**src/rtl/dual_issue_scheduler_pkg.sv**
```systemverilog
// Shared types and helpers for the dual-issue scheduler.
// The instruction record layout is {pc, ctl_t}. ctl_t holds every field
// the pairing logic inspects, so pc always sits directly above it.
package dual_issue_pkg;

    localparam int REG_W    = 5;
    localparam int CTL_W    = 3 * REG_W + 4;   // rs, rt, dest, 4 flag bits
    localparam int PC_LSB   = CTL_W;
    localparam int PC_W_DEF = 32;
    localparam int INFO_W   = PC_W_DEF + CTL_W;

    // Low part of a record, MSB to LSB.
    typedef struct packed {
        logic [REG_W-1:0] rs;
        logic [REG_W-1:0] rt;
        logic [REG_W-1:0] dest;
        logic             regwrite;
        logic             is_load;
        logic             is_mem;
        logic             is_branch;
    } ctl_t;

    // A load in EX cannot forward to an instruction that issues now if it
    // reads the load's destination. r0 is never a real dependency.
    function automatic logic loaduse(
        input logic [REG_W-1:0] rs,
        input logic [REG_W-1:0] rt,
        input logic             ex_load1,
        input logic [REG_W-1:0] ex_dest1,
        input logic             ex_load2,
        input logic [REG_W-1:0] ex_dest2
    );
        return (ex_load1 && ex_dest1 != '0 && (ex_dest1 == rs || ex_dest1 == rt)) ||
               (ex_load2 && ex_dest2 != '0 && (ex_dest2 == rs || ex_dest2 == rt));
    endfunction

endpackage

```
**src/rtl/dual_issue_scheduler_if.sv**
```systemverilog
// Decode, EX-hazard and issue signals of the dual-issue scheduler.
// slave is the scheduler side; master is the pipeline surrounding it.
interface dual_issue_if
    import dual_issue_pkg::*;
#(
    parameter int PC_W   = 32,
    parameter int INFO_W = PC_W + CTL_W
);
    logic              flush;
    logic              stall;
    logic              in_valid0;
    logic              in_valid1;
    logic [INFO_W-1:0] in_info0;
    logic [INFO_W-1:0] in_info1;
    logic              in_ready;
    logic              ex_load1;
    logic              ex_load2;
    logic [REG_W-1:0]  ex_dest1;
    logic [REG_W-1:0]  ex_dest2;
    logic              iss_valid0;
    logic              iss_valid1;
    logic [INFO_W-1:0] iss_info0;
    logic [INFO_W-1:0] iss_info1;

    modport slave (
        input  flush, stall, in_valid0, in_valid1, in_info0, in_info1,
               ex_load1, ex_load2, ex_dest1, ex_dest2,
        output in_ready, iss_valid0, iss_valid1, iss_info0, iss_info1
    );

    modport master (
        output flush, stall, in_valid0, in_valid1, in_info0, in_info1,
               ex_load1, ex_load2, ex_dest1, ex_dest2,
        input  in_ready, iss_valid0, iss_valid1, iss_info0, iss_info1
    );
endinterface

```
**src/rtl/dual_issue_scheduler_pair_check.sv**
```systemverilog
// Combinational issue decision for the two oldest buffered instructions.
// H0 may go alone; H1 only goes alongside H0 when the forwarding network
// can resolve everything between them.
module pair_check
    import dual_issue_pkg::*;
(
    input  logic             i_en,
    input  logic             i_h0_vld,
    input  logic             i_h1_vld,
    input  ctl_t             i_h0,
    input  ctl_t             i_h1,
    input  logic             i_ex_load1,
    input  logic [REG_W-1:0] i_ex_dest1,
    input  logic             i_ex_load2,
    input  logic [REG_W-1:0] i_ex_dest2,
    output logic             o_go0,
    output logic             o_go1
);
    logic w_lu0, w_lu1, w_raw, w_waw, w_mem2, w_unused;

    assign w_lu0 = loaduse(i_h0.rs, i_h0.rt, i_ex_load1, i_ex_dest1, i_ex_load2, i_ex_dest2);
    assign w_lu1 = loaduse(i_h1.rs, i_h1.rt, i_ex_load1, i_ex_dest1, i_ex_load2, i_ex_dest2);

    // H1 would read H0's result in the same EX cycle: nothing to forward from.
    assign w_raw  = i_h0.regwrite && i_h0.dest != '0 &&
                    (i_h0.dest == i_h1.rs || i_h0.dest == i_h1.rt);
    assign w_waw  = i_h0.regwrite && i_h1.regwrite && i_h0.dest == i_h1.dest;
    // Only one memory port downstream.
    assign w_mem2 = i_h0.is_mem && i_h1.is_mem;

    assign o_go0 = i_en && i_h0_vld && !w_lu0;
    // A branch at H0 goes alone so nothing younger slips past a redirect.
    assign o_go1 = o_go0 && i_h1_vld && !w_lu1 && !w_raw && !w_waw &&
                   !w_mem2 && !i_h0.is_branch;

    // Fields carried in the record but not needed for pairing.
    assign w_unused = ^{i_h0.is_load, i_h1.is_load, i_h1.is_branch};
endmodule

```
**src/rtl/dual_issue_scheduler.sv**
```systemverilog
// In-order issue buffer between decode and ID/EX. Holds up to DEPTH
// records in a circular buffer and issues 0, 1 or 2 of the oldest per
// cycle through registered issue slots. DEPTH must be a power of 2, >= 4.
module dual_issue_scheduler
    import dual_issue_pkg::*;
#(
    parameter int DEPTH  = 4,
    parameter int PC_W   = 32,
    parameter int INFO_W = PC_W + CTL_W
)(
    input logic        clk,
    input logic        rst,
    dual_issue_if.slave bus
);
    localparam int PTR_W = $clog2(DEPTH);
    localparam int CNT_W = PTR_W + 1;
    localparam logic [CNT_W-1:0] READY_MAX = CNT_W'(DEPTH - 2);

    logic [INFO_W-1:0] r_buf [DEPTH];
    logic [PTR_W-1:0]  r_head, r_tail;
    logic [CNT_W-1:0]  r_count;
    logic              r_iss_valid0, r_iss_valid1;
    logic [INFO_W-1:0] r_iss_info0, r_iss_info1;

    logic              w_in_ready, w_enq0, w_enq1, w_go0, w_go1;
    logic [PTR_W-1:0]  w_head1, w_tail1;
    logic [CNT_W-1:0]  w_enq_n, w_deq_n;
    logic [INFO_W-1:0] w_h0, w_h1;

    // Room for a whole pair is required, so decode never has to split one.
    assign w_in_ready = r_count <= READY_MAX;
    assign w_enq0     = w_in_ready && bus.in_valid0 && !bus.flush;
    assign w_enq1     = w_enq0 && bus.in_valid1;
    assign w_enq_n    = CNT_W'(w_enq0) + CNT_W'(w_enq1);
    assign w_deq_n    = CNT_W'(w_go0) + CNT_W'(w_go1);

    assign w_head1 = r_head + PTR_W'(1);
    assign w_tail1 = r_tail + PTR_W'(1);
    // Entries past count are stale; pair_check masks them via the vld inputs.
    assign w_h0    = r_buf[r_head];
    assign w_h1    = r_buf[w_head1];

    pair_check u_pair_check (
        .i_en       (!bus.stall && !bus.flush),
        .i_h0_vld   (r_count != '0),
        .i_h1_vld   (r_count >= CNT_W'(2)),
        .i_h0       (ctl_t'(w_h0[CTL_W-1:0])),
        .i_h1       (ctl_t'(w_h1[CTL_W-1:0])),
        .i_ex_load1 (bus.ex_load1),
        .i_ex_dest1 (bus.ex_dest1),
        .i_ex_load2 (bus.ex_load2),
        .i_ex_dest2 (bus.ex_dest2),
        .o_go0      (w_go0),
        .o_go1      (w_go1)
    );

    // Record storage; writes only land in free slots since enqueue needs
    // two free entries, so same-cycle dequeue reads are never disturbed.
    always_ff @(posedge clk) begin
        if (w_enq0) r_buf[r_tail]  <= bus.in_info0;
        if (w_enq1) r_buf[w_tail1] <= bus.in_info1;
    end

    // Pointers and occupancy; flush empties the buffer and rebases to 0.
    always_ff @(posedge clk) begin
        if (rst || bus.flush) begin
            r_head  <= '0;
            r_tail  <= '0;
            r_count <= '0;
        end else begin
            r_tail  <= r_tail + w_enq_n[PTR_W-1:0];
            r_head  <= r_head + w_deq_n[PTR_W-1:0];
            r_count <= r_count + w_enq_n - w_deq_n;
        end
    end

    // Issue slots: load the heads unless downstream is stalled.
    always_ff @(posedge clk) begin
        if (rst) begin
            r_iss_valid0 <= 1'b0;
            r_iss_valid1 <= 1'b0;
            r_iss_info0  <= '0;
            r_iss_info1  <= '0;
        end else if (bus.flush) begin
            r_iss_valid0 <= 1'b0;
            r_iss_valid1 <= 1'b0;
        end else if (!bus.stall) begin
            r_iss_valid0 <= w_go0;
            r_iss_valid1 <= w_go1;
            r_iss_info0  <= w_h0;
            r_iss_info1  <= w_h1;
        end
    end

    assign bus.in_ready   = w_in_ready;
    assign bus.iss_valid0 = r_iss_valid0;
    assign bus.iss_valid1 = r_iss_valid1;
    assign bus.iss_info0  = r_iss_info0;
    assign bus.iss_info1  = r_iss_info1;
endmodule

```
**src/flat_wrapper.sv**
```systemverilog
// flat-port wrapper written by rule: the top's interface ports become plain ports
module dual_issue_scheduler_flat import dual_issue_pkg::*;
#(
    parameter int DEPTH  = 4,
    parameter int PC_W   = 32,
    parameter int INFO_W = PC_W + CTL_W
)
  (clk, rst, bus_flush, bus_stall, bus_in_valid0, bus_in_valid1, bus_in_info0, bus_in_info1, bus_ex_load1, bus_ex_load2, bus_ex_dest1, bus_ex_dest2, bus_in_ready, bus_iss_valid0, bus_iss_valid1, bus_iss_info0, bus_iss_info1);
  dual_issue_if #(.PC_W(PC_W), .INFO_W(INFO_W)) bus_i ();
  input logic clk;
  input logic rst;
  input wire logic [$bits(bus_i.flush)-1:0] bus_flush;
  input wire logic [$bits(bus_i.stall)-1:0] bus_stall;
  input wire logic [$bits(bus_i.in_valid0)-1:0] bus_in_valid0;
  input wire logic [$bits(bus_i.in_valid1)-1:0] bus_in_valid1;
  input wire logic [$bits(bus_i.in_info0)-1:0] bus_in_info0;
  input wire logic [$bits(bus_i.in_info1)-1:0] bus_in_info1;
  input wire logic [$bits(bus_i.ex_load1)-1:0] bus_ex_load1;
  input wire logic [$bits(bus_i.ex_load2)-1:0] bus_ex_load2;
  input wire logic [$bits(bus_i.ex_dest1)-1:0] bus_ex_dest1;
  input wire logic [$bits(bus_i.ex_dest2)-1:0] bus_ex_dest2;
  output wire logic [$bits(bus_i.in_ready)-1:0] bus_in_ready;
  output wire logic [$bits(bus_i.iss_valid0)-1:0] bus_iss_valid0;
  output wire logic [$bits(bus_i.iss_valid1)-1:0] bus_iss_valid1;
  output wire logic [$bits(bus_i.iss_info0)-1:0] bus_iss_info0;
  output wire logic [$bits(bus_i.iss_info1)-1:0] bus_iss_info1;
  assign bus_i.flush = bus_flush;
  assign bus_i.stall = bus_stall;
  assign bus_i.in_valid0 = bus_in_valid0;
  assign bus_i.in_valid1 = bus_in_valid1;
  assign bus_i.in_info0 = bus_in_info0;
  assign bus_i.in_info1 = bus_in_info1;
  assign bus_i.ex_load1 = bus_ex_load1;
  assign bus_i.ex_load2 = bus_ex_load2;
  assign bus_i.ex_dest1 = bus_ex_dest1;
  assign bus_i.ex_dest2 = bus_ex_dest2;
  assign bus_in_ready = bus_i.in_ready;
  assign bus_iss_valid0 = bus_i.iss_valid0;
  assign bus_iss_valid1 = bus_i.iss_valid1;
  assign bus_iss_info0 = bus_i.iss_info0;
  assign bus_iss_info1 = bus_i.iss_info1;
  dual_issue_scheduler #(.DEPTH(DEPTH), .PC_W(PC_W), .INFO_W(INFO_W)) u_core (.clk(clk), .rst(rst), .bus(bus_i));
endmodule
```
**config.mk**
```make
export PLATFORM = asap7
export DESIGN_NAME = dual_issue_scheduler_flat
export DESIGN_NICKNAME = d
export VERILOG_FILES = /design/src/rtl/dual_issue_scheduler_pkg.sv /design/src/rtl/dual_issue_scheduler_if.sv /design/src/rtl/dual_issue_scheduler_pair_check.sv /design/src/rtl/dual_issue_scheduler.sv /design/src/flat_wrapper.sv
export SDC_FILE = /design/constraint.sdc
export NUM_CORES = 1
export LEC_CHECK = 0
export CORE_MARGIN = 1
export CORE_UTILIZATION = 50
export CORNER = BC
export CTS_BUF_LIST = BUFx4_ASAP7_75t_R
export DETAILED_ROUTE_END_ITERATION = 7
export DONT_BUFFER_PORTS = 1
export PLACE_DENSITY = 0.68
export SYNTH_ARGS = -nofsm -noshare
export SYNTH_HDL_FRONTEND = slang
export SYNTH_SLANG_ARGS = --single-unit
```
**constraint.sdc**
```tcl
# times in ps, capacitances in fF
create_clock -name clk -period 810 [get_ports clk]
set_input_delay 202.5 -clock clk [delete_from_list [all_inputs] [get_ports clk]]
set_output_delay 202.5 -clock clk [all_outputs]
set_load 2 [all_outputs]
```
== Word-level counts from Yosys, hierarchy flattened ==
Memories as Yosys holds them, arrays and structs flattened. A register that Yosys moved wholly into a read port is not among the register bits.
Index checks and enable logic that the tools add are counted.

* Output and inout port bits: 105
* Bits in registers: 111
* Bits of input ports: 120
* Memories kept: 1
* RAM bits: 204
* Word-level logic and storage cells: 81

{| class="wikitable"
|+ Memory list
! name !! words !! width !! read ports !! clocked after Yosys merged registers in !! wr ports !! RTL line !! text
|-
| u_core.r_buf || 4 || 51 || 2 || 1 || 2 || dual_issue_scheduler.sv:19 || <nowiki>logic [INFO_W-1:0] r_buf [DEPTH];</nowiki>
|}

* Reductions and logical operators: 45
* $lt $le $gt $ge: 2
* Add/subtract/negate cells: 8
* Equal/unequal tests: 11
* Bitwise logic cells: 2
* Muxes and demuxes: 5

{| class="wikitable"
|+ Operators with widths
! cell !! count
|-
| == test 5 bit || 11
|-
| logical AND 1 bit || 23
|-
| nonzero test 5 bit || 3
|-
| zero test 1 bit || 8
|-
| logical OR 1 bit || 8
|-
| adder 1 x 1 -> 2 bit || 2
|-
| adder 2 x 1 -> 2 bit, second input constant || 2
|-
| adder 2 bit || 2
|-
| two-way mux 1 bit || 4
|-
| adder 3 bit || 1
|-
| greater-or-equal comparator 3 x 2 -> 1 bit, second input constant || 1
|-
| less-or-equal comparator 3 x 2 -> 1 bit, second input constant || 1
|-
| nonzero test 3 bit || 1
|-
| subtractor 3 bit || 1
|-
| two-way mux 2 bit || 1
|-
| inverter 1 bit || 2
|-
| AND reduction 2 bit || 1
|-
| OR reduction 2 bit || 1
|}

== Logic depth before layout (Yosys ltp) ==
Gate-level depths: netlist of run 1.

* Word-level depth: 15
* Depth in mapped cells: 16

== By module ==
From an unflattened synthesis of run 1, not the netlist that was laid out.

* Cell total of the unflattened synthesis: 2355
* Area total of the unflattened synthesis: 288.567 um^2

{| class="wikitable"
|+ By module, submodules not included
! module !! sequential area each (um^2) !! area each (um^2) !! cells an instance !! instances
|-
| dual_issue_scheduler || 91.854 || 276.539 || 2271 || 1
|-
| pair_check || 0.000 || 12.028 || 84 || 1
|}

== Worst setup path before layout of run 1 ==
OpenSTA, ideal clock, no wires.

* Path kind: input to register
* Start: in bus_ex_dest1[4]
* End: reg u_core.r_count[1]
* Slack: 313.9 ps
* Cell stages on the path: 13
* Buffers on the path: 2
* Arrival: 482.5 ps
* Data required time: 796.4 ps
* Path through: BUFx2 > OR5x1 > NAND2x1 > OR5x1 > OA21x2 > AND4x1 > BUFx6f > AND2x2 > FAx1 > NAND2x1 > OAI21x1 > AO21x1 > AOI211x1

* Word-level cells in the longest chain between the ends: 14

{| class="wikitable"
|+ Ends and longest elaborated chain
! element !! RTL line !! text
|-
| start, declared || flat_wrapper.sv:20 || <nowiki>input wire logic [$bits(bus_i.ex_dest1)-1:0] bus_ex_dest1;</nowiki>
|-
| == test 5 bit or nonzero test 5 bit (tied branches) || dual_issue_scheduler_pkg.sv:33 || <nowiki>return (ex_load1 && ex_dest1 != '0 && (ex_dest1 == rs || ex_dest1 == rt)) ||</nowiki>
|-
| logical OR 1 bit or logical AND 1 bit (tied branches) || dual_issue_scheduler_pkg.sv:33 ||
|-
| logical AND 1 bit || dual_issue_scheduler_pkg.sv:33 ||
|-
| logical OR 1 bit || dual_issue_scheduler_pkg.sv:33 ||
|-
| zero test 1 bit || dual_issue_scheduler_pair_check.sv:31 || <nowiki>assign o_go0 = i_en && i_h0_vld && !w_lu0;</nowiki>
|-
| logical AND 1 bit || dual_issue_scheduler_pair_check.sv:31 ||
|-
| logical AND 1 bit || dual_issue_scheduler_pair_check.sv:33 || <nowiki>assign o_go1 = o_go0 && i_h1_vld && !w_lu1 && !w_raw && !w_waw &&</nowiki>
|-
| logical AND 1 bit (*) (4 in series) || dual_issue_scheduler_pair_check.sv:33 ||
|-
| logical AND 1 bit (*) || dual_issue_scheduler_pair_check.sv:34 || <nowiki>!w_mem2 && !i_h0.is_branch;</nowiki>
|-
| named net u_core.u_pair_check.o_go1 || dual_issue_scheduler_pair_check.sv:17 || <nowiki>output logic o_go1</nowiki>
|-
| adder 1 x 1 -> 2 bit (*) || dual_issue_scheduler.sv:35 || <nowiki>assign w_deq_n = CNT_W'(w_go0) + CNT_W'(w_go1);</nowiki>
|-
| subtractor 3 bit (*) || dual_issue_scheduler.sv:73 || <nowiki>r_count <= r_count + w_enq_n - w_deq_n;</nowiki>
|-
| end signal, assigned || dual_issue_scheduler.sv:73 ||
|-
| end, declared || dual_issue_scheduler.sv:21 || <nowiki>logic [CNT_W-1:0] r_count;</nowiki>
|}

The timed path passes the listed nets; every way through them passes the cells marked *.
A chain may end at the register's enable or synchronous reset.

== Worst setup path in the final report of run 1 ==
* Start: reg u_core.r_head[0]
* End: reg u_core.r_count[1]

* Word-level cells in the longest chain between the ends: 14

{| class="wikitable"
|+ Ends and longest elaborated chain
! element !! RTL line !! text
|-
| start, declared || dual_issue_scheduler.sv:20 || <nowiki>logic [PTR_W-1:0] r_head, r_tail;</nowiki>
|-
| start signal, assigned || dual_issue_scheduler.sv:72 || <nowiki>r_head <= r_head + w_deq_n[PTR_W-1:0];</nowiki>
|-
| adder 2 x 1 -> 2 bit (*) || dual_issue_scheduler.sv:37 || <nowiki>assign w_head1 = r_head + PTR_W'(1);</nowiki>
|-
| memory read (4 x 51 bit) (*) || -- ||
|-
| == test 5 bit (on tied branches) || dual_issue_scheduler_pkg.sv:33, dual_issue_scheduler_pkg.sv:34 ||
|-
| logical OR 1 bit (on tied branches) || dual_issue_scheduler_pkg.sv:33, dual_issue_scheduler_pkg.sv:34 ||
|-
| logical AND 1 bit (on tied branches) || dual_issue_scheduler_pkg.sv:33, dual_issue_scheduler_pkg.sv:34 ||
|-
| logical OR 1 bit || dual_issue_scheduler_pkg.sv:33 ||
|-
| zero test 1 bit || dual_issue_scheduler_pair_check.sv:33 ||
|-
| logical AND 1 bit (3 in series) || dual_issue_scheduler_pair_check.sv:33 ||
|-
| logical AND 1 bit (*) || dual_issue_scheduler_pair_check.sv:33 ||
|-
| logical AND 1 bit (*) || dual_issue_scheduler_pair_check.sv:34 ||
|-
| named net u_core.u_pair_check.o_go1 || dual_issue_scheduler_pair_check.sv:17 ||
|-
| adder 1 x 1 -> 2 bit (*) || dual_issue_scheduler.sv:35 ||
|-
| subtractor 3 bit (*) || dual_issue_scheduler.sv:73 ||
|}

Marks and branches as above.

==> impl_metrics.toml, run 1 <==
[synth]
yosysWarnings = 1
synth_area_leaders = "DFFHQNx1 (35%), OA211x2 (13%), NAND2x1 (9.6%), AOI21x1 (6.7%), AO221x1 (5.8%)"
synth_area_per_cell_um2 = 0.125
syn_area_um2 = 261
yosysUniqueCellTypes = 38
synth_top_area_cell = "DFFHQNx1"
synth_top_area_share_pct = 35.2
syn_inst = 2095
ys_ff_latch = 315
async_flop_share_pct = 0
syn_nets = 2216
ys_seq_area_share_pct = 35.2
synth_top_flop_cell = "DFFHQNx1"

[drt]
via_per_inst = 8.58
avgRoutedWirePerCell_um = 2.94
firstDrtPassIters = 4
drc_errors = 0
vias = 18800
drtIter0Drc = 635
wirelength_um = 6460
antenna_left = 0

[clock_tree]
hold_buffers = 0
path_clk_slew_ps = 13
cts_max_level = 2
numCtsBuffers = 55
numClockSinks = 315
clock_latency_ps = 79
cts_tree = "done"
cts_resized = 0
postCtsSetupBuffers = 0
cts_root_buffer = "BUFx4"
clockBufferDepth = 3

[sta]
setup_tns_ps = 0
maxSlewViolCount = 0
timing.hold.ws_ps = 34.9
tightestPinTransition_ps = 275
fin_crit_ps = 618
skew_ps = 5.50
hold_viol = 0
finalCritPeriodShare_pct = 76.4
setup_viol = 0
rsz0062_at_grt = "no"
max_freq_mhz = 1620
slew_headroom_pct = 14.0

[floorplan]
core_um2 = 517
die-height_um = 24.9
die_w_um = 24.9
dieArea_um2 = 618
ioPinCount = 225
fp-row-count = 84
initial_utilization_pct = 50.6

[placed_design]
placed_area_um2 = 254
numPortBuffers = 0
dp_hpwl_um = 4110
gp_congestion = 0.566

[pwr]
p_per_area_nw_per_um2 = 6760
combPwrFrac_pct = 25.7
p_switching_mw = 0.519
p_int_mw = 1.27
peakVddDrop_mv = 1.34
sw_frac_of_total_pct = 29.1
p_leak_nw = 163
pwr-share-seq_pct = 47.0
clkPwrFrac_pct = 27.3
p_total_mw = 1.78

[setup_path]
crit_chain = "INVx2 > BUFx6f > OA211x2 > AOI21x1 > XNOR2x2 > OR5x1 > OA22x2 > AND4x1 > AND2x2 > FAx1 > NAND2x1 > OAI21x1 > AO21x1 > AOI211x1"
cp-startpoint = "u_core.r_head[0]"
end_kind = "flop"
crit_path_max_incr_delay_ps = 97
critPathSlowestCell = "DFFHQNx3"
crit_family = "buffers and inverters"
path_buf_inv = 2
arrival_ps = 683
r2r-start = "u_core.r_head[0]"
cp.required_ps = 874
start_kind = "flop"
crit_type = "reg2reg"
cp_max_fo = 70

[flow_run]
maxCapViolCount = 0

[outcome]
status = "complete, no violations"

[hold_path]
min-delay-start = "u_core.r_buf[1][27]"
hp-class = "reg2reg"

[global_route]
track_usage_pct = 12.3
grt_max_degree = 148
grt_pass1_wl_um = 9500
grt.overflow.total = 0
grt_pass1_vias = 16400

[finish]
drive_above_1_share_pct = 29.8
final_area_um2 = 264
fin_nets = 2105
areaGrowthSynthToFinish_pct = 1.05
diodes = 0
final cells by class:
cell class	count	area, µm²
fillers	2646	253
flip-flops and latches	315	91.9
inverters	249	10.9
clock inverters	11	0.656
well taps	168	4.90
multi-input cells	1349	145
clock buffers	89	9.08
repair buffers	14	1.52
registers in the layout, indices dropped and copies added (netlist names):
signal                 count
u_core.r_buf             204
u_core.bus.iss_info0      51
u_core.bus.iss_info1      51
u_core.r_count             3
u_core.r_head              2
u_core.r_tail              2
u_core.bus.iss_valid0      1
u_core.bus.iss_valid1      1
cells by family after synthesis:
| group | count (synthesis) | share of synthesized area, % |
|---|---|---|
| DFF | 315 | 35.2 |
| AOI/OAI and AO/OA | 734 | 32.9 |
| buffers and inverters | 431 | 9.45 |
| and+or+nand+nor | 560 | 19.1 |
| xor gates and xnor gates | 53 | 3.25 |
| adders and majority gates | 2 | 0.128 |
worst register-to-register path, delay by kind of cell (launching register included):
kind	cells	stage delay, ps
compound gates	6	142
xor+xnor	1	31
fa+ha+maj	1	70
buf+inv	2	146
flops	1	97
simple gates	4	121
power groups by stage:
stage               registers [mW]  logic (mW)  clock network, mW
floorplan                    0.845       0.422                  0
global placement             0.856       0.450                  0
detailed placement           0.857       0.455                  0
CTS                          0.839       0.456              0.491
global route                 0.846       0.479              0.513
finish                       0.840       0.458              0.487
cell usage after synthesis (38+ instances only):
library cell    n
AOI21x1       150
XNOR2x2        47
AO21x1        109
NAND2x1       287
AO221x1       104
BUFx2         174
AND2x2         68
OA211x2       296
OA21x2         38
DFFHQNx1      315
NOR2x1        120
INVx1         249
per-layer routing:
| metal | GRT usage (%) | vias up | wire [µm] |
|---|---|---|---|
| M7 | 0 | - | 0 |
| M6 | 0 | 0 | 0 |
| M2 | 29.2 | 10200 | 2430 |
| M1 | - | 7033 | - |
| M5 | 3.58 | 2 | 303 |
| M3 | 22.0 | 1365 | 2770 |
| M4 | 5.67 | 230 | 957 |
per-stage QoR:
| stage | setup slack [ps] | util, % | cells |
|---|---|---|---|
| after floorplan | 314 | - | 2095 |
| after global placement | 215 | 49.2 | 2095 |
| after detailed placement | 205 | 49.2 | 2095 |
| after CTS | 201 | 51.1 | 2195 |
| after global routing | 163 | 51.1 | 2195 |
| final | 192 | 51.1 | 2195 |
placed cells by master (no fill, tap or decap), drive strengths merged, types with 3 or more instances in the layout:
cell type  count
AND2          70
AND3          25
AND4           6
AO21         110
AO221        104
AOI21        150
AOI211        12
BUF          103
DFFHQN       315
INV          260
NAND2        289
NOR2         121
OA21          38
OA211        296
OAI21         17
OR2           16
OR3           13
OR4            3
OR5           13
XNOR2         47
XOR2           6
worst paths after layout:
| kind | end | slack [ps] | cells after the start |
|---|---|---|---|
| min | u_core.r_buf[1][27] | 35 | 1 |
| min reg2reg | u_core.r_buf[1][27] | 35 | 1 |
| max reg2reg | u_core.r_count[1] | 192 | 14 |
| max | u_core.r_count[1] | 192 | 14 |
Power figures use the tool's default switching activity.
==> run 2, diff against run 1 <==
--- a/config.mk
+++ b/config.mk
@@ -11,7 +11,7 @@
 export CTS_BUF_LIST = BUFx4_ASAP7_75t_R
 export DETAILED_ROUTE_END_ITERATION = 7
 export DONT_BUFFER_PORTS = 1
-export PLACE_DENSITY = 0.68
+export PLACE_DENSITY = 0.7
 export SYNTH_ARGS = -nofsm -noshare
 export SYNTH_HDL_FRONTEND = slang
 export SYNTH_SLANG_ARGS = --single-unit
==> constraint.sdc (replaced) <==
# times in ps, capacitances in fF
create_clock -name clk -period 500 [get_ports clk]
set_input_delay 125 -clock clk [delete_from_list [all_inputs] [get_ports clk]]
set_output_delay 125 -clock clk [all_outputs]
set_load 2 [all_outputs]
==> run 2 against run 1 <==
Die area is the same. Sequential cell count is the same. Via count is essentially flat. Register-to-register slack lost 160 ps. Sequential share of layout area shrank 0.19 points. Total power grew 60%. Hold slack is essentially flat. Clock power grew 54%. Count of clock-buffer cells in the layout shrank 7. Largest cell class unchanged.
==> impl_metrics.toml, run 2 (synthesis results as in run 1) <==
[floorplan]
core_um2 = 517
die_w_um = 24.9
ioPinCount = 225
fp-row-count = 84
initial_utilization_pct = 50.6
die-height_um = 24.9
dieArea_um2 = 618

[drt]
vias = 18800
wirelength_um = 6400
avgRoutedWirePerCell_um = 2.90
drtIter0Drc = 686
firstDrtPassIters = 6
antenna_left = 0
via_per_inst = 8.53
drc_errors = 0

[finish]
final_common_cell = "DFFHQNx1"
mostFrequentLayoutCells = "DFFHQNx1 (313), OA211x2 (296), NAND2x1 (283), INVx1 (246), AOI21x1 (150)"
areaGrowthSynthToFinish_pct = 1.60
diodes = 0
fin_nets = 2125
drive_above_1_share_pct = 30.2
final_area_um2 = 265
largest_reg_flops = 204
max_flop_register = "u_core.r_buf"

[setup_path]
crit_type = "reg2reg"
ff2ff_path_depth = 14
cp.required_ps = 564
r2r-start = "u_core.r_head[0]"
end_kind = "flop"
cp_max_fo = 108
r2r_end = "u_core.r_count[1]"
r2r_setup_slack_ps = 33
start_kind = "flop"
arrival_ps = 531

[clock_tree]
cts_max_level = 2
clock_latency_ps = 78
hold_buffers = 0
numCtsBuffers = 55
cts_resized = 0
path_clk_slew_ps = 14
numClockSinks = 315
postCtsSetupBuffers = 0
cts_root_buffer = "BUFx4"
clockBufferDepth = 3
cts_tree = "done"

[pwr]
p_total_mw = 2.85
peakVddDrop_mv = 2.04
p_leak_nw = 166
p_per_area_nw_per_um2 = 10700

[global_route]
grt_pass1_wl_um = 9500
grt_pass1_vias = 16700
grt_max_degree = 109
track_usage_pct = 12.2
grt.overflow.total = 0

[sta]
slew_headroom_pct = 41.7
tightestPinTransition_ps = 186
setup_viol = 0
max_freq_mhz = 2140
maxSlewViolCount = 0
setup_tns_ps = 0
skew_ps = 6.93
hold_viol = 0
fin_crit_ps = 467
finalCritPeriodShare_pct = 93.4
rsz0062_at_grt = "no"

[outcome]
status = "complete, no violations"

[hold_path]
hp-class = "reg2reg"
hold_end = "u_core.r_buf[1][28]"
worstHoldPathCells = 1
min-delay-start = "u_core.r_buf[1][28]"

[placed_design]
gp_congestion = 0.576
dp_hpwl_um = 4240
placed_area_um2 = 256
numPortBuffers = 0

[flow_run]
maxCapViolCount = 0
[run 2: layout make-up]
cell class	instances	area (µm²)
Timing Repair Buffer	34	3.67
Sequential cell	315	91.9
Fill cell	2663	251
Multi-Input combinational cell	1349	145
Clock inverter	10	0.656
Inverter	249	10.9
Tap cell	168	4.90
Clock buffer	82	8.37
[run 2: worst max path at each step]
stage,startpoint,to,cells past startpoint
after floorplan,bus_ex_dest1[4],u_core.r_count[1],13
after global placement,u_core.r_head[1],u_core.r_count[1],13
after detailed placement,u_core.r_head[1],u_core.r_count[1],13
after CTS,u_core.r_head[1],u_core.r_count[1],13
after global routing,u_core.r_head[0],u_core.r_count[1],14
final,u_core.r_head[0],u_core.r_count[1],14
[run 2: per-layer routing]
layer / vias to the layer above / global-route usage, % / routed length [µm]
M1: 7065 / - / -
M7: - / 0 / 0
M4: 215 / 5.37 / 950
M6: 0 / 0 / 0
M3: 1359 / 21.9 / 2770
M5: 0 / 3.19 / 268
M2: 10200 / 29.4 / 2400
[run 2: worst max-delay path, cell delays in order (launching register included)]
cell and delay (ps):
DFFHQNx3 51, BUFx6f 24, OA211x2 65, AO21x1 28, XNOR2x2 24, OR5x1 36, AO21x1 19, AND4x1 29
AND2x2 26, FAx1 36, BUFx3 20, NAND2x1 12, OAI21x1 9, AO21x1 19, AOI211x1 10
[run 2: stage by stage]
stage / worst slack, ps / std cells / util, % / hold slack (ps)
after floorplan: 81.4 / 2095 / - / 34.0
after global placement: 37.8 / 2114 / 49.6 / 34.8
after detailed placement: 30.3 / 2114 / 49.6 / 35.1
after CTS: 27.6 / 2206 / 51.3 / 35.4
after global routing: 27.3 / 2207 / 51.4 / 36.0
final: 32.9 / 2207 / 51.4 / 34.9
[run 2: where the power goes]
group          internal, mW  switching, mW  total [mW]
registers              1.20          0.158        1.36
logic                 0.416          0.322       0.738
clock network         0.393          0.359       0.752
==> run 3, diff against run 2 <==
--- a/config.mk
+++ b/config.mk
@@ -11,7 +11,7 @@
 export CTS_BUF_LIST = BUFx4_ASAP7_75t_R
 export DETAILED_ROUTE_END_ITERATION = 7
 export DONT_BUFFER_PORTS = 1
-export PLACE_DENSITY = 0.7
+export PLACE_DENSITY = 0.68
 export SYNTH_ARGS = -nofsm -noshare
 export SYNTH_HDL_FRONTEND = slang
 export SYNTH_SLANG_ARGS = --single-unit
==> constraint.sdc (replaced) <==
# times in ps, capacitances in fF
create_clock -name clk -period 550 [get_ports clk]
set_input_delay 137.5 -clock clk [delete_from_list [all_inputs] [get_ports clk]]
set_output_delay 137.5 -clock clk [all_outputs]
set_load 2 [all_outputs]
==> run 3 against run 2 <==
Wire length hardly changed. Clock skew fell by 1.7 ps. Sequential share of layout area is 0.086 points higher. Critical endpoint unchanged. Largest cell class unchanged.
==> impl_metrics.toml, run 3 (synthesis results as in run 1) <==
[outcome]
status = "complete, no violations"

[placed_design]
dp_hpwl_um = 4210
placedCellCount = 2108
gp_congestion = 0.578
numPortBuffers = 0

[clock_tree]
path_clk_slew_ps = 13
cts_resized = 0
clockBufferDepth = 3
cts_tree = "done"
clock_latency_ps = 78
hold_buffers = 0
cts_max_level = 2
numClockSinks = 315
numCtsBuffers = 55
cts_root_buffer = "BUFx4"
postCtsSetupBuffers = 0

[pwr]
clkPwrFrac_pct = 26.4
p_int_mw = 1.83
p_total_mw = 2.59
combPwrFrac_pct = 25.9
p_leak_nw = 165
peakVddDrop_mv = 2.05
p_switching_mw = 0.763
p_per_area_nw_per_um2 = 9800
sw_frac_of_total_pct = 29.4
pwr-share-seq_pct = 47.7

[finish]
mostFrequentLayoutCells = "DFFHQNx1 (313), OA211x2 (296), NAND2x1 (283), INVx1 (246), AOI21x1 (150)"
largest_reg_flops = 204
diodes = 0
areaGrowthSynthToFinish_pct = 1.35
multiInputGateArea_um2 = 145
stdcell_count = 2201
fillers = 2662
layout.area.seq_um2 = 91.9
final_util_pct = 51.2
fin_nets = 2118
drive_above_1_share_pct = 30.0
max_flop_register = "u_core.r_buf"
final_common_cell = "DFFHQNx1"

[global_route]
track_usage_pct = 12.2
grt.overflow.total = 0
grt_max_degree = 93
grt_pass1_vias = 16400
grt_pass1_wl_um = 9530

[sta]
timing.hold.ws_ps = 35.2
setup_tns_ps = 0
rsz0062_at_grt = "no"
finalCritPeriodShare_pct = 84.7
tightestPinTransition_ps = 253
skew_ps = 5.20
hold_viol = 0
max_freq_mhz = 2150
setup_viol = 0
fin_crit_ps = 466
maxSlewViolCount = 0
slew_headroom_pct = 20.9

[setup_path]
critPathSlowestCell = "FAx1"
crit_type = "reg2reg"
crit_family = "compound AO/OA/AOI/OAI gates"
cp-startpoint = "u_core.r_head[0]"
path_buf_inv = 1
cp_max_fo = 41
start_kind = "flop"
crit_chain = "INVx2 > OA211x2 > AOI21x1 > XNOR2x2 > OR5x1 > OA22x2 > AND4x1 > AND2x2 > FAx1 > NAND2x1 > OAI21x1 > AO21x1 > AOI211x1"
r2r-start = "u_core.r_head[0]"
crit_path_max_incr_delay_ps = 69
arrival_ps = 532
end_kind = "flop"
cp.required_ps = 616

[floorplan]
fp-row-count = 84
dieArea_um2 = 618
die-height_um = 24.9
ioPinCount = 225
core_um2 = 517
die_w_um = 24.9
initial_utilization_pct = 50.6

[drt]
drc_errors = 0
via_per_inst = 8.51
drtIter0Drc = 716
vias = 18700
firstDrtPassIters = 4
avgRoutedWirePerCell_um = 2.91
antenna_left = 0
wirelength_um = 6400

[hold_path]
min-delay-start = "u_core.r_buf[1][46]"
hp-class = "reg2reg"

[flow_run]
maxCapViolCount = 0
run 3: final cells by class:
cell class | count | share of cell area (%)
flip-flops and latches | 315 | 34.7
clock inverters | 11 | 0.253
multi-input cells | 1349 | 54.8
inverters | 249 | 4.13
repair buffers | 27 | 1.13
clock buffers | 82 | 3.16
well taps | 168 | 1.85
run 3: worst paths after layout:
check / end / slack (ps) / cells after the start
min reg2reg: u_core.r_buf[1][46] / 35 / 1
max reg2reg: u_core.r_count[1] / 84 / 13
max: u_core.r_count[1] / 84 / 13
min: u_core.r_buf[1][46] / 35 / 1
run 3: worst reg2reg max path: stages, from the launching register on:
cell      delay, ps
DFFHQNx3         51
INVx2            39
OA211x2          65
AOI21x1          22
XNOR2x2          31
OR5x1            35
OA22x2           22
AND4x1           28
AND2x2           27
FAx1             69
NAND2x1          28
OAI21x1          10
AO21x1           19
AOI211x1         10
run 3: power groups by stage:
stage,registers (mW),logic (mW),clock network (mW)
after global placement,1.26,0.662,0
after detailed placement,1.26,0.669,0
after floorplan,1.24,0.622,0
after global routing,1.25,0.703,0.720
final,1.24,0.672,0.684
after CTS,1.24,0.671,0.688
run 3: through the flow:
| step | worst slack, ps | instance area [µm²] |
|---|---|---|
| after detailed placement | 88.5 | 256 |
| after global placement | 98.8 | 256 |
| final | 84.3 | 265 |
| after CTS | 87.3 | 265 |
| after floorplan | 119 | 261 |
| after global routing | 72.4 | 265 |
run 3: routing by layer:
| metal | track usage [%] | vias to the layer above | routed length (µm) |
|---|---|---|---|
| M7 | 0 | - | 0 |
| M1 | - | 7052 | - |
| M5 | 2.89 | 0 | 247 |
| M3 | 22.0 | 1372 | 2750 |
| M4 | 5.81 | 207 | 979 |
| M2 | 29.3 | 10100 | 2410 |
| M6 | 0 | 0 | 0 |
